===== config.mk =====
export PLATFORM = asap7
export DESIGN_NAME = mem_access_unit
export DESIGN_NICKNAME = d
export VERILOG_FILES = /design/src/rtl/mem_access_unit.sv
export SDC_FILE = /design/constraint.sdc
export NUM_CORES = 1
export LEC_CHECK = 0
export BUFFER_PORTS_ARGS = -buffer_cell BUFx4_ASAP7_75t_R
export CAP_MARGIN = 20
export CORE_MARGIN = 1.2
export CORE_UTILIZATION = 54
export CORNER = WC
export CTS_BUF_LIST = BUFx16f_ASAP7_75t_R
export DETAILED_ROUTE_END_ITERATION = 8
export PLACE_DENSITY = 0.83
export REMOVE_ABC_BUFFERS = 1
export SETUP_SLACK_MARGIN = 10.0
export SLEW_MARGIN = 20
export SYNTH_ARGS = -nofsm -noshare
export SYNTH_HDL_FRONTEND = slang
export SYNTH_SLANG_ARGS = --single-unit

===== constraint.sdc =====
# times in ps, capacitances in fF
create_clock -name clk -period 536 [get_ports clk]
set_input_delay 107.2 -clock clk [delete_from_list [all_inputs] [get_ports clk]]
set_output_delay 107.2 -clock clk [all_outputs]
set_load 5 [all_outputs]

===== src/rtl/mem_access_unit.sv =====
`default_nettype none
// ============================================================================
//  Module   : mem_access_unit
//  Purpose  : MEM-stage load/store unit in front of a word-wide, word-write-
//             only data memory. Handles byte/halfword/word loads with sign or
//             zero extension, word stores in one cycle, and sub-word stores
//             as a two-cycle read-modify-write. Misaligned or illegal-size
//             requests raise a one-cycle fault pulse and touch no memory.
//  Ports    :
//    clk, rst_n                 clock, asynchronous active-low reset
//    req_valid/we/size/unsigned request qualifiers from the pipeline
//    req_addr, req_wdata        byte address and right-justified store data
//    stall                      hold the MEM stage (sub-word store accept)
//    ld_valid, ld_data          registered load result, one-cycle pulse
//    misaligned                 registered fault pulse
//    mem_A, mem_WE, mem_WD      data memory address / write enable / data
//    mem_RD                     combinational read word at mem_A[31:2]
//  Revision : 1.0  initial release
// ============================================================================
module mem_access_unit (
    input  logic        clk,
    input  logic        rst_n,
    input  logic        req_valid,
    input  logic        req_we,
    input  logic [1:0]  req_size,
    input  logic        req_unsigned,
    input  logic [31:0] req_addr,
    input  logic [31:0] req_wdata,
    output logic        stall,
    output logic        ld_valid,
    output logic [31:0] ld_data,
    output logic        misaligned,
    output logic [31:0] mem_A,
    output logic        mem_WE,
    output logic [31:0] mem_WD,
    input  logic [31:0] mem_RD
);

    localparam logic [1:0] c_SIZE_BYTE = 2'b00;
    localparam logic [1:0] c_SIZE_HALF = 2'b01;
    localparam logic [1:0] c_SIZE_WORD = 2'b10;

    typedef enum logic [0:0] {
        IDLE   = 1'b0,
        RMW_WR = 1'b1
    } state_t;

    state_t      state_q, state_d;
    logic        ld_valid_q, ld_valid_d;
    logic [31:0] ld_data_q, ld_data_d;
    logic        misaligned_q, misaligned_d;
    logic [31:0] merged_q, merged_d;
    logic [31:0] addr_q, addr_d;

    logic        w_accept;
    logic        w_fault;
    logic [7:0]  w_rd_byte;
    logic [15:0] w_rd_half;
    logic [31:0] w_ld_ext;
    logic [31:0] w_merged;

    // rst_n gates acceptance so no combinational write can leak out while
    // the block is held in reset.
    assign w_accept = rst_n && (state_q == IDLE) && req_valid;

    assign w_fault = (req_size == 2'b11)
                  || ((req_size == c_SIZE_HALF) && req_addr[0])
                  || ((req_size == c_SIZE_WORD) && (req_addr[1:0] != 2'b00));

    // Lane selection of the read word (little-endian, lane n = bits 8n+7:8n)
    always_comb begin
        w_rd_byte = mem_RD[7:0];
        case (req_addr[1:0])
            2'd0:    w_rd_byte = mem_RD[7:0];
            2'd1:    w_rd_byte = mem_RD[15:8];
            2'd2:    w_rd_byte = mem_RD[23:16];
            default: w_rd_byte = mem_RD[31:24];
        endcase
    end

    assign w_rd_half = req_addr[1] ? mem_RD[31:16] : mem_RD[15:0];

    always_comb begin
        w_ld_ext = mem_RD;
        case (req_size)
            c_SIZE_BYTE: w_ld_ext = {{24{~req_unsigned & w_rd_byte[7]}}, w_rd_byte};
            c_SIZE_HALF: w_ld_ext = {{16{~req_unsigned & w_rd_half[15]}}, w_rd_half};
            default:     w_ld_ext = mem_RD;
        endcase
    end

    // Merge store data into the addressed lane(s); untouched lanes keep mem_RD
    always_comb begin
        w_merged = mem_RD;
        if (req_size == c_SIZE_HALF) begin
            if (req_addr[1]) w_merged[31:16] = req_wdata[15:0];
            else             w_merged[15:0]  = req_wdata[15:0];
        end else begin
            case (req_addr[1:0])
                2'd0:    w_merged[7:0]   = req_wdata[7:0];
                2'd1:    w_merged[15:8]  = req_wdata[7:0];
                2'd2:    w_merged[23:16] = req_wdata[7:0];
                default: w_merged[31:24] = req_wdata[7:0];
            endcase
        end
    end

    always_comb begin
        state_d      = state_q;
        ld_valid_d   = 1'b0;
        ld_data_d    = ld_data_q;
        misaligned_d = 1'b0;
        merged_d     = merged_q;
        addr_d       = addr_q;
        mem_A        = req_addr;
        mem_WE       = 1'b0;
        mem_WD       = 32'd0;
        stall        = 1'b0;

        if (state_q == RMW_WR) begin
            // Second half of a sub-word store; the held request is ignored
            mem_A   = addr_q;
            mem_WE  = 1'b1;
            mem_WD  = merged_q;
            state_d = IDLE;
        end else if (w_accept) begin
            if (w_fault) begin
                misaligned_d = 1'b1;
            end else if (!req_we) begin
                ld_valid_d = 1'b1;
                ld_data_d  = w_ld_ext;
            end else if (req_size == c_SIZE_WORD) begin
                mem_WE = 1'b1;
                mem_WD = req_wdata;
            end else begin
                stall    = 1'b1;
                merged_d = w_merged;
                addr_d   = {req_addr[31:2], 2'b00};
                state_d  = RMW_WR;
            end
        end
    end

    always_ff @(posedge clk or negedge rst_n) begin
        if (!rst_n) begin
            state_q      <= IDLE;
            ld_valid_q   <= 1'b0;
            ld_data_q    <= 32'd0;
            misaligned_q <= 1'b0;
            merged_q     <= 32'd0;
            addr_q       <= 32'd0;
        end else begin
            state_q      <= state_d;
            ld_valid_q   <= ld_valid_d;
            ld_data_q    <= ld_data_d;
            misaligned_q <= misaligned_d;
            merged_q     <= merged_d;
            addr_q       <= addr_d;
        end
    end

    assign ld_valid   = ld_valid_q;
    assign ld_data    = ld_data_q;
    assign misaligned = misaligned_q;

endmodule
`default_nettype wire


* Yosys cells after proc, flatten, opt, wreduce, memory -nomap -nowiden
Index checks and enable logic that the tools add are counted.
** Storage, ports and cells
- Flip-flop bits (word level) :: 97
- Bits of input ports :: 103
- Output and inout port bits :: 100
** Cells by class
- Eq/ne operators :: 5
- Muxes and demuxes :: 33
- Bitwise operators :: 7
- Reductions and logical operators :: 12
** Operators by type and width (number)
- two-way mux 32 bit :: 7
- case mux 32 bit (2 select lines) :: 1
- two-way mux 16 bit :: 3
- two-way mux 8 bit :: 4
- case mux 8 bit (3 select lines) :: 1
- two-way mux 1 bit :: 17
- == test 2 bit, second input constant :: 3
- inverter 1 bit :: 5
- AND reduction 5 bit :: 1
- == test 2 x 1 -> 1 bit, second input constant :: 2
- logical AND 1 bit :: 4
- logical NOT 2 bit :: 2
- AND reduction 4 bit :: 1
- OR reduction 3 bit :: 1
- AND 1 bit :: 2
- logical OR 1 bit :: 2
- nonzero test 2 bit :: 1

* Depth between registers and ports, before layout
Gate-level depths: netlist (run 1).
- Depth in word-level cells :: 7
- Gate-level depth with buffers :: 8
- Depth with buffers taken out :: 6

* Worst setup path before layout (run 1)
No wires, ideal clock.
- Kind :: in2out
- Start :: input req_size[1]
- End :: output mem_WD[29]
- Arrival :: 417.4 ps
- Data required time :: 428.8 ps
- Slack :: 11.4 ps
- Stages on the path :: 7
- Path buffers :: 2
- Cells stage by stage :: BUFx2 > AO21x1 > AO21x1 > INVx1 > AND3x1 > BUFx2 > AO22x1
** On the way
- Cells in the longest elaborated chain, start to end :: 7
- Elaborated cells on any way between the ends :: 12
- Those cells by class :: eq/ne: 3; mux: 5; reduce/logical: 4
** Ends and longest elaborated chain
- from (decl) :: RTL line 25 : input logic [1:0] req_size,
- == test 2 x 1 -> 1 bit :: RTL line 67 : || ((req_size == c_SIZE_HALF) && req_addr[0])
- logical AND 1 bit :: RTL line 67
- logical OR 1 bit :: RTL line 67
- logical OR 1 bit :: RTL line 68 : || ((req_size == c_SIZE_WORD) && (req_addr[1:0] != 2'b00));
- two-way mux 32 bit (*) :: RTL line 127 : if (w_fault) begin
- two-way mux 32 bit (*) :: RTL line 126 : end else if (w_accept) begin
- two-way mux 32 bit (*) :: RTL line 120 : if (state_q == RMW_WR) begin
- to (decl) :: RTL line 35 : output logic [31:0] mem_WD,
Mark *: on every way between the ends. The rest lies on a longest branch, timed or not.

* Worst setup path after layout (run 1)
- Start :: register state_q
- End :: output mem_A[16]
** On the way
- Cells in the longest elaborated chain, start to end :: 1
** Ends and longest elaborated chain
- from (decl) :: RTL line 48 : state_t state_q, state_d;
- from (signal assigned) :: RTL line 153 : state_q <= state_d;
- two-way mux 32 bit :: RTL line 120
- to (decl) :: RTL line 33 : output logic [31:0] mem_A,
No other way between the ends.

==> results.sh, run 1 <==
export IMPL_maxCapViolCount=0
export IMPL_yosysSeqAreaShare_pct=41.34
export IMPL_rsz0062_at_grt="true"
export IMPL_drive_above_1_share_pct=36.31
export IMPL_htree_levels=3
export IMPL_drv_slew=0
export IMPL_postRouteAntennaNets=0
export IMPL_dpl_cell_count=1026
export IMPL_avgSynthCellArea_um2=0.1342
export IMPL_ios=203
export IMPL_grt_max_degree=67
export IMPL_period_needed_ps=533.1
export IMPL_power_leakage_nw=1340
export IMPL_row_count=46
export IMPL_cts_root_buffer_cell="BUFx16f"
export IMPL_slew_headroom_pct=29.59
export IMPL_tightest_slew_ps=225.3
export IMPL_avgRoutedWirePerCell_um=2.247
export IMPL_drc=0
export IMPL_yosys_area_share_simple_pct=14.96
export IMPL_synth_compound_area_share_pct=32.90
export IMPL_syn_inst=663
export IMPL_hold_viol_final=0
export IMPL_ys_warn_count=1
export IMPL_drt_total_wl_mm=2.348
export IMPL_cts_sinks=97
export IMPL_setup_viol=0
export IMPL_cts_buffers=9
export IMPL_chipWidth_um=15.23
export IMPL_area_growth_syn_to_layout_pct=32.81
export IMPL_final_common_cell="BUFx4"
export IMPL_dp_hpwl_mm=1.803
export IMPL_clk_latency_ps=66
export IMPL_initial_core_util_pct=56.20
export IMPL_vias=7647
export IMPL_status="complete, no violations"
export IMPL_fin_cells=1045
export IMPL_hold_class="register to register"
export IMPL_synth_seq_cells=97
export IMPL_cts_tree="built"
export IMPL_diodes=0
export IMPL_synth_comb_area_leader="compound AO/OA/AOI/OAI gates"
export IMPL_endpoint_kind="output port"
export IMPL_worstPathArrival_ps=426
export IMPL_fin_total_pwr_w=0.0006148
export IMPL_synthXorXnorAreaFrac_pct=0
export IMPL_p_per_area_nw_per_um2=5204
export IMPL_die_height_um=15.23
export IMPL_path_max_fanout=54
export IMPL_clockBufferDepth=2
export IMPL_whs_ps=81.93
export IMPL_synth_ff_type="DFFASRHQNx1"
export IMPL_vdd_drop_max_v=0.002211
export IMPL_grt_pass1_wl_mm=3.618
export IMPL_clk_pin_slew_ps=18
export IMPL_synth_fa_ha_area_share_pct=0
export IMPL_worstRegToRegCells=7
export IMPL_synth_cell_types=33
export IMPL_fin_skew_ps=5.409
export IMPL_cp_start_kind="register"
export IMPL_initialDrtViolationCount=236
export IMPL_crit_type="register to output port"
export IMPL_fin_util_pct=74.64
export IMPL_place_congestion=0.6030
export IMPL_grt_use_total_pct=12.08
export IMPL_synth_async_reset_ratio_pct=100.0
export IMPL_nNetsFinal=1051
export IMPL_via_per_inst=7.318
export IMPL_finalCritPeriodShare_pct=99.46
export IMPL_worstHoldPathCells=1
export IMPL_overflow=0
export IMPL_grt_pass1_vias=6894
export IMPL_cp_required_ps=429
export IMPL_io_buffers=202
export IMPL_dieArea_um2=232.1
export IMPL_drt_pass1_iter_count=4
export IMPL_max_freq_ghz=1.876
export IMPL_netlist_area_um2=88.95
export IMPL_core_area_um2=158.3
export IMPL_layout_common_cells="BUFx4 (187), AO21x1 (113), INVx1 (98)"
[critical path, cell delays in order, from the launching register on]
cell and delay, ps:
DFFASRHQNx1 104, BUFx3 40, BUFx10 38, BUFx16f 48
NOR2x1 28, AO21x1 38, BUFx4 49
[path summary, 6_finish.rpt]
| path | startpoint | end | slack (ps) |
|---|---|---|---|
| hold reg to reg | merged_q[30]$_DFFE_PN0P_ | merged_q[30]$_DFFE_PN0P_ | 82 |
| hold / removal | merged_q[30]$_DFFE_PN0P_ | merged_q[30]$_DFFE_PN0P_ | 82 |
| setup / recovery | state_q$_DFF_PN0_ | mem_A[16] | 3 |
| max in group asynchronous | rst_n | ld_data[15]$_DFFE_PN0P_ | 203 |
| setup reg to reg | state_q$_DFF_PN0_ | ld_data[4]$_DFFE_PN0P_ | 83 |
| min in group asynchronous | rst_n | addr_q[7]$_DFFE_PN0P_ | 111 |
[final cells by class]
type	count	area, um2
Multi-Input combinational cell	413	42.59
Fill cell	852	40.14
Sequential cell	97	36.77
Timing Repair Buffer	230	24.00
Inverter	100	4.491
Tie cell	97	4.243
Clock buffer	9	2.887
Tap cell	92	2.683
Clock inverter	7	0.4811
[cells by family after synthesis]
kind of cell | Yosys count
AOI/OAI and AO/OA | 263
buffers and inverters | 152
and+or+nand+nor | 150
DFF | 97
other | 1
[metrics by stage]
stage	TNS (ps)	cell area, um2	worst slack, ps
after detailed placement	-297.9	114.0	-20.30
final	0	118.1	2.918
after global placement	-138.2	114.0	-9.546
after floorplan	-52531	88.02	-437.2
after global routing	-5.086	118.1	-1.379
after CTS	0	117.4	1.149
[cells in the mapped netlist (16+ instances only)]
| cell type | n | area, um2 |
|---|---|---|
| AO22x1 | 23 | 3.018 |
| BUFx2 | 38 | 2.770 |
| NOR2x1 | 69 | 6.036 |
| AO21x1 | 113 | 9.885 |
| OA22x2 | 20 | 2.916 |
| OAI21x1 | 18 | 2.100 |
| OR3x1 | 20 | 1.750 |
| INVx1 | 97 | 4.243 |
| OA211x2 | 19 | 2.216 |
| DFFASRHQNx1 | 97 | 36.77 |
| AO221x1 | 16 | 2.333 |
| AND2x2 | 29 | 2.537 |
| AOI22x1 | 17 | 2.479 |
| OA21x2 | 24 | 2.449 |
[state kept, by name, indices dropped and copies added, names as in the netlist]
| signal | flops |
|---|---|
| misaligned | 1 |
| ld_data | 32 |
| merged_q | 32 |
| state_q | 1 |
| addr_q | 30 |
| ld_valid | 1 |
[metal layers]
layer | GRT usage (%) | vias to the layer above | routed length, um
M1 | - | 2742 | -
M2 | 28.36 | 4082 | 802
M3 | 23.13 | 720 | 1097
M4 | 4.363 | 103 | 357
M5 | 3.548 | 0 | 91
M6 | 0 | 0 | 0
M7 | 0 | - | 0
[power by group]
group / internal, W / switching (W)
sequential: 0.000213 / 0.0000296
combinational: 0.000104 / 0.000108
clock: 0.0000938 / 0.0000655
total: 0.000411 / 0.000203
[repair_timing]
action | in CTS | in global routing
setup buffers | 0 | 2
pin swaps | 0 | 1
hold buffers | 0 | 0
endpoints found under the setup margin | 52 | 60
resized for setup | 3 | 23
cloned | 0 | 1
No activity file was read; power rests on OpenSTA's default activity.
==> run 2, diff against run 1 <==
--- a/config.mk
+++ b/config.mk
@@ -6,13 +6,14 @@
 export NUM_CORES = 1
 export LEC_CHECK = 0
 export BUFFER_PORTS_ARGS = -buffer_cell BUFx4_ASAP7_75t_R
-export CAP_MARGIN = 20
+export CAP_MARGIN = 30
 export CORE_MARGIN = 1.2
 export CORE_UTILIZATION = 54
 export CORNER = WC
 export CTS_BUF_LIST = BUFx16f_ASAP7_75t_R
 export DETAILED_ROUTE_END_ITERATION = 8
-export PLACE_DENSITY = 0.83
+export PLACE_DENSITY_LB_ADDON = 0.05
+export RECOVER_POWER = 50
 export REMOVE_ABC_BUFFERS = 1
 export SETUP_SLACK_MARGIN = 10.0
 export SLEW_MARGIN = 20
==> run 2 against run 1 <==
  * The flow now finishes with violations (max-slew violations)
  * Setup slack improved by 2.3 ps
  * Register-to-register slack worse by 11 ps
  * Via count hardly changed
  * Fmax up 0.42%
  * First-iteration DRC count is 5.1% higher
  * Flip-flop and latch count did not move
  * Global-route usage is essentially flat
  * Sequential power hardly changed
  * Die area unchanged
  * Total power increased by 0.35%
  * Non-clock buffer count is 4 higher
  * Routed wire length shrank 0.68%
==> results.sh, run 2 (synthesis results as in run 1) <==
export IMPL_status="finished with violations"
export IMPL_failed_checks="max-slew violations"
export IMPL_crit_top_cell="BUFx6f"
export IMPL_ios=203
export IMPL_clk_latency_ps=67
export IMPL_cpPeakStageDelay_ps=104
export IMPL_m3RoutedLength_mm=1.071
export IMPL_whs_ps=82.80
export IMPL_die_height_um=15.23
export IMPL_worstPathArrival_ps=424
export IMPL_dp_hpwl_mm=1.783
export IMPL_cts_setup_buffers=0
export IMPL_io_buffers=202
export IMPL_grt_max_degree=69
export IMPL_place_congestion=0.5747
export IMPL_tightest_slew_ps=455.4
export IMPL_hold_viol_final=0
export IMPL_grt_pass1_wl_mm=3.603
export IMPL_setup_viol=0
export IMPL_avgRoutedWirePerCell_um=2.223
export IMPL_slew_headroom_pct=-42.30
export IMPL_core_area_um2=158.3
export IMPL_period_needed_ps=530.8
export IMPL_worstHoldPathCells=1
export IMPL_vdd_drop_max_v=0.002132
export IMPL_dpl_cell_count=1029
export IMPL_clk_pin_slew_ps=18
export IMPL_nNetsFinal=1055
export IMPL_dieArea_um2=232.1
export IMPL_grt_use_total_pct=12.07
export IMPL_finalCritPeriodShare_pct=99.04
export IMPL_crit_type="register to output port"
export IMPL_grt_pass1_vias=7120
export IMPL_chipWidth_um=15.23
export IMPL_fin_cells=1049
export IMPL_p_per_area_nw_per_um2=5133
export IMPL_overflow=0
export IMPL_initialDrtViolationCount=248
export IMPL_m4_length_um=343
export IMPL_clockBufferDepth=2
export IMPL_area_growth_syn_to_layout_pct=35.13
export IMPL_cts_buffers=9
export IMPL_vias=7642
export IMPL_wirelength_m2_um=768
export IMPL_via_per_inst=7.285
export IMPL_drt_total_wl_mm=2.332
export IMPL_crit_path_top_delay_cell="DFFASRHQNx1"
export IMPL_htree_levels=3
export IMPL_worstPathCellList="NAND3x1, AO21x1, INVx1, AND3x4, BUFx6f, AO22x2, BUFx6f"
export IMPL_cp_required_ps=429
export IMPL_cp_start_kind="register"
export IMPL_layout_common_cells="BUFx4 (169), AO21x1 (113), INVx1 (97), DFFASRHQNx1 (97), TIEHIx1 (97)"
export IMPL_cts_root_buffer_cell="BUFx16f"
export IMPL_power_leakage_nw=1456
export IMPL_endpoint_kind="output port"
export IMPL_fin_skew_ps=5.646
export IMPL_drt_pass1_iter_count=4
export IMPL_maxCapViolCount=0
export IMPL_final_common_cell="BUFx4"
export IMPL_hold_class="register to register"
export IMPL_initial_core_util_pct=56.20
export IMPL_cts_tree="built"
export IMPL_postRouteAntennaNets=0
export IMPL_row_count=46
export IMPL_rsz0062_at_grt="true"
export IMPL_max_freq_ghz=1.884
export IMPL_diodes=0
export IMPL_path_max_fanout=7
export IMPL_drc=0
export IMPL_worstRegToRegCells=8
export IMPL_cts_sinks=97
export IMPL_drv_slew=69
export IMPL_drive_above_1_share_pct=39.08
## run 2: metal layers
metal | track usage (%) | vias to the layer above | share of wire, %
M4 | 4.192 | 127 | 15
M2 | 27.38 | 4067 | 33
M6 | 0 | 0 | 0
M5 | 5.491 | 0 | 6.3
M3 | 22.60 | 698 | 46
M1 | - | 2750 | -
M7 | 0 | - | 0
## run 2: path summary, 6_finish.rpt
check                                           end                   start  slack, ps
max                                      mem_WD[13]       state_q$_DFF_PN0_          5
min                          ld_data[4]$_DFFE_PN0P_  ld_data[4]$_DFFE_PN0P_         83
max reg2reg                   addr_q[8]$_DFFE_PN0P_       state_q$_DFF_PN0_         72
min reg2reg                  ld_data[4]$_DFFE_PN0P_  ld_data[4]$_DFFE_PN0P_         83
max in group asynchronous    addr_q[21]$_DFFE_PN0P_                   rst_n        105
min in group asynchronous  merged_q[12]$_DFFE_PN0P_                   rst_n        120
## run 2: power by group
group	internal, W	leakage, nW	switching (W)
Sequential	0.000213	240	0.0000293
Clock	0.0000938	70.7	0.0000665
Combinational	0.000105	1150	0.000107
Total	0.000413	1460	0.000203
## run 2: timing repair
item                                    4_1_cts  5_1_grt
resized for setup                            21       96
hold buffers                                  0        0
endpoints found under the setup margin       58       63
pin swaps                                     1        7
cloned                                        1        3
## run 2: layout make-up
cell class / count / area, um2
multi-input combinational: 413 / 43.03
fill: 844 / 38.08
sequential: 97 / 36.77
timing repair buffer: 234 / 25.63
inverter: 100 / 4.461
tie: 97 / 4.243
clock buffer: 9 / 2.887
tap: 92 / 2.683
clock inverter: 7 / 0.4957
## run 2: through the flow
stage	power [W]	util, %	area, um2	worst slack (ps)	setup TNS (ps)
after floorplan	0.0003768	-	88.02	-437.2	-52531
after global placement	0.0004505	71.96	113.9	-3.658	-46.82
after detailed placement	0.0004542	71.96	113.9	-12.51	-181.5
after CTS	0.0006139	74.53	118.0	7.351	0
after global routing	0.0006359	75.94	120.2	-8.353	-130.0
final	0.0006170	75.94	120.2	5.169	0
## run 2: critical path: cells and delay by family, from the launching register on
family | cells | cell delay, ps
DFF | 1 | 104
and+or+nand+nor | 2 | 87
buffers and inverters | 3 | 85
AOI/OAI and AO/OA | 2 | 76
==> run 3, diff against run 2 <==
--- a/config.mk
+++ b/config.mk
@@ -12,6 +12,7 @@
 export CORNER = WC
 export CTS_BUF_LIST = BUFx16f_ASAP7_75t_R
 export DETAILED_ROUTE_END_ITERATION = 8
+export GPL_TIMING_DRIVEN = 0
 export PLACE_DENSITY_LB_ADDON = 0.05
 export RECOVER_POWER = 50
 export REMOVE_ABC_BUFFERS = 1
==> run 3 against run 2 <==
  * The flow finishes with violations (negative setup slack)
  * Flip-flop and latch count unchanged
  * Total power about the same
  * Largest cell class unchanged
  * Clock power about the same
  * Combinational power up 2%
  * Core utilization up 1.8 points
  * Sequential share of layout area down 0.71 points
==> results.sh, run 3 (synthesis results as in run 1) <==
export IMPL_rr_endpoint="addr_q[29]$_DFFE_PN0P_"
export IMPL_die_height_um=15.23
export IMPL_drc=0
export IMPL_multi_input_area_um2=43.19
export IMPL_cpPeakStageDelay_ps=108
export IMPL_place_congestion=0.5902
export IMPL_core_area_um2=158.3
export IMPL_cts_sinks=97
export IMPL_nNetsFinal=1067
export IMPL_endpoint_kind="output port"
export IMPL_chipWidth_um=15.23
export IMPL_cp_start_kind="register"
export IMPL_clkPwrFrac_pct=25.4
export IMPL_worstPathCellList="BUFx6f, NAND3x1, AO21x2, INVx2, AND3x4, BUFx12f, BUFx12f, AO22x2, BUFx6f"
export IMPL_ios=203
export IMPL_layout_common_cells="BUFx4 (174), AO21x1 (112), DFFASRHQNx1 (97), TIEHIx1 (97), INVx1 (94)"
export IMPL_htree_levels=3
export IMPL_grt_pass1_vias=7250
export IMPL_cts_root_buffer_cell="BUFx16f"
export IMPL_grt_max_degree=46
export IMPL_power_switching_w=0.0002029
export IMPL_worstRegToRegCells=10
export IMPL_p_sw_share_pct=32.86
export IMPL_status="finished with violations"
export IMPL_cts_buffers=9
export IMPL_final_common_cell="BUFx4"
export IMPL_via_per_inst=7.269
export IMPL_crit_path_top_delay_cell="DFFASRHQNx1"
export IMPL_wirelength_m2_um=782
export IMPL_overflow=0
export IMPL_row_count=46
export IMPL_path_max_fanout=6
export IMPL_regToRegSetupSlack_ps=7
export IMPL_tightest_slew_ps=170.9
export IMPL_crit_type="register to output port"
export IMPL_period_needed_ps=557.9
export IMPL_clockBufferDepth=2
export IMPL_m4_length_um=364
export IMPL_hold_viol_final=0
export IMPL_p_comb_share_pct=35.2
export IMPL_grt_pass1_wl_mm=3.765
export IMPL_dp_hpwl_mm=1.792
export IMPL_clk_latency_ps=65
export IMPL_power_leakage_nw=1548
export IMPL_worstPathArrival_ps=451
export IMPL_vdd_drop_max_v=0.001916
export IMPL_avgRoutedWirePerCell_um=2.297
export IMPL_drt_pass1_iter_count=4
export IMPL_r2r_start="state_q$_DFF_PN0_"
export IMPL_cp_required_ps=429
export IMPL_maxCapViolCount=0
export IMPL_initial_core_util_pct=56.20
export IMPL_max_freq_ghz=1.792
export IMPL_drive_above_1_share_pct=39.01
export IMPL_register_area_um2=36.77
export IMPL_initialDrtViolationCount=235
export IMPL_diodes=0
export IMPL_seq_power_share_pct=39.4
export IMPL_drv_slew=0
export IMPL_m3RoutedLength_mm=1.142
export IMPL_clk_pin_slew_ps=18
export IMPL_finalCritPeriodShare_pct=104.1
export IMPL_finalWorstSetupSlack_ps=-21.94
export IMPL_vias=7712
export IMPL_fin_skew_ps=3.759
export IMPL_area_growth_syn_to_layout_pct=38.34
export IMPL_whs_ps=33.61
export IMPL_cts_tree="built"
export IMPL_intPower_w=0.0004131
export IMPL_dieArea_um2=232.1
export IMPL_setup_viol=34
export IMPL_postRouteAntennaNets=0
export IMPL_failed_checks="negative setup slack"
export IMPL_grt_use_total_pct=12.67
export IMPL_io_buffers=202
export IMPL_p_per_area_nw_per_um2=5018
export IMPL_drt_total_wl_mm=2.437
export IMPL_fill_cells=816
export IMPL_slew_headroom_pct=46.59
export IMPL_fin_util_pct=77.75
export IMPL_rsz0062_at_grt="true"
export IMPL_hold_class="input pin to async pin"
## run 3: cell count changes in the layout (fill, tap and decap cells not counted), sizes merged
| cell | delta |
|---|---|
| BUF | +9 |
| OR3 | +2 |
| INV | +1 |
## run 3: cell type report
type | count | area share [%]
flip-flops and latches | 97 | 29.88
clock inverters | 7 | 0.3199
repair buffers | 243 | 22.81
tie cells | 97 | 3.448
multi-input cells | 415 | 35.09
clock buffers | 9 | 2.346
repair inverters | 1 | 0.07109
well taps | 92 | 2.180
inverters | 100 | 3.851
## run 3: worst max-delay path, delay by kind of cell, from the launching register on
family / cells / cell delay [ps]
buffers and inverters: 5 / 143
flip-flops: 1 / 108
AO/OA/AOI/OAI: 2 / 72
AND/OR/NAND/NOR: 2 / 57
## run 3: power groups by stage
stage	logic (W)	registers, W	clock network [W]
detailed placement	0.000211	0.000245	0
floorplan	0.000135	0.000242	0
CTS	0.000216	0.000243	0.000157
global placement	0.000204	0.000245	0
finish	0.000218	0.000243	0.000157
global route	0.000227	0.000245	0.000162
## run 3: through the flow
stage / worst slack, ps / instance area [um2] / total power [W] / instances / setup TNS (ps)
6_report: -21.94 / 123.1 / 0.0006175 / 1061 / -514.2
3_3_place_gp: -662.6 / 111.3 / 0.0004494 / 1001 / -75235
5_1_grt: -32.18 / 123.1 / 0.0006344 / 1061 / -889.5
2_1_floorplan: -437.2 / 88.02 / 0.0003768 / 707 / -52531
4_1_cts: -20.29 / 121.7 / 0.0006161 / 1050 / -476.7
3_5_place_dp: -189.9 / 114.6 / 0.0004559 / 1019 / -14737
## run 3: timing repair
action | in CTS | in global routing
setup buffers | 11 | 12
hold buffers | 0 | 0
cloned | 5 | 0
pin swaps | 4 | 21
setup endpoints to repair | 138 | 66
gates resized for setup | 88 | 22
## run 3: worst max path at each step
stage / start / to / slack (ps) / cells after the start
4_1_cts: state_q$_DFF_PN0_ / mem_A[7] / -20 / 8
3_3_place_gp: state_q$_DFF_PN0_ / stall / -663 / 5
6_report: state_q$_DFF_PN0_ / mem_WD[0] / -22 / 9
3_5_place_dp: req_size[1] / ld_data[26]$_DFFE_PN0P_ / -190 / 7
2_1_floorplan: state_q$_DFF_PN0_ / merged_q[0]$_DFFE_PN0P_ / -437 / 5
5_1_grt: state_q$_DFF_PN0_ / mem_WD[0] / -32 / 9
## run 3: layer usage
metal,up-vias,share of wire (%),track usage [%]
M6,0,0,0
M5,0,6.1,5.135
M1,2778,-,-
M7,-,0,0
M3,757,47,24.75
M2,4050,32,27.84
M4,127,15,4.586
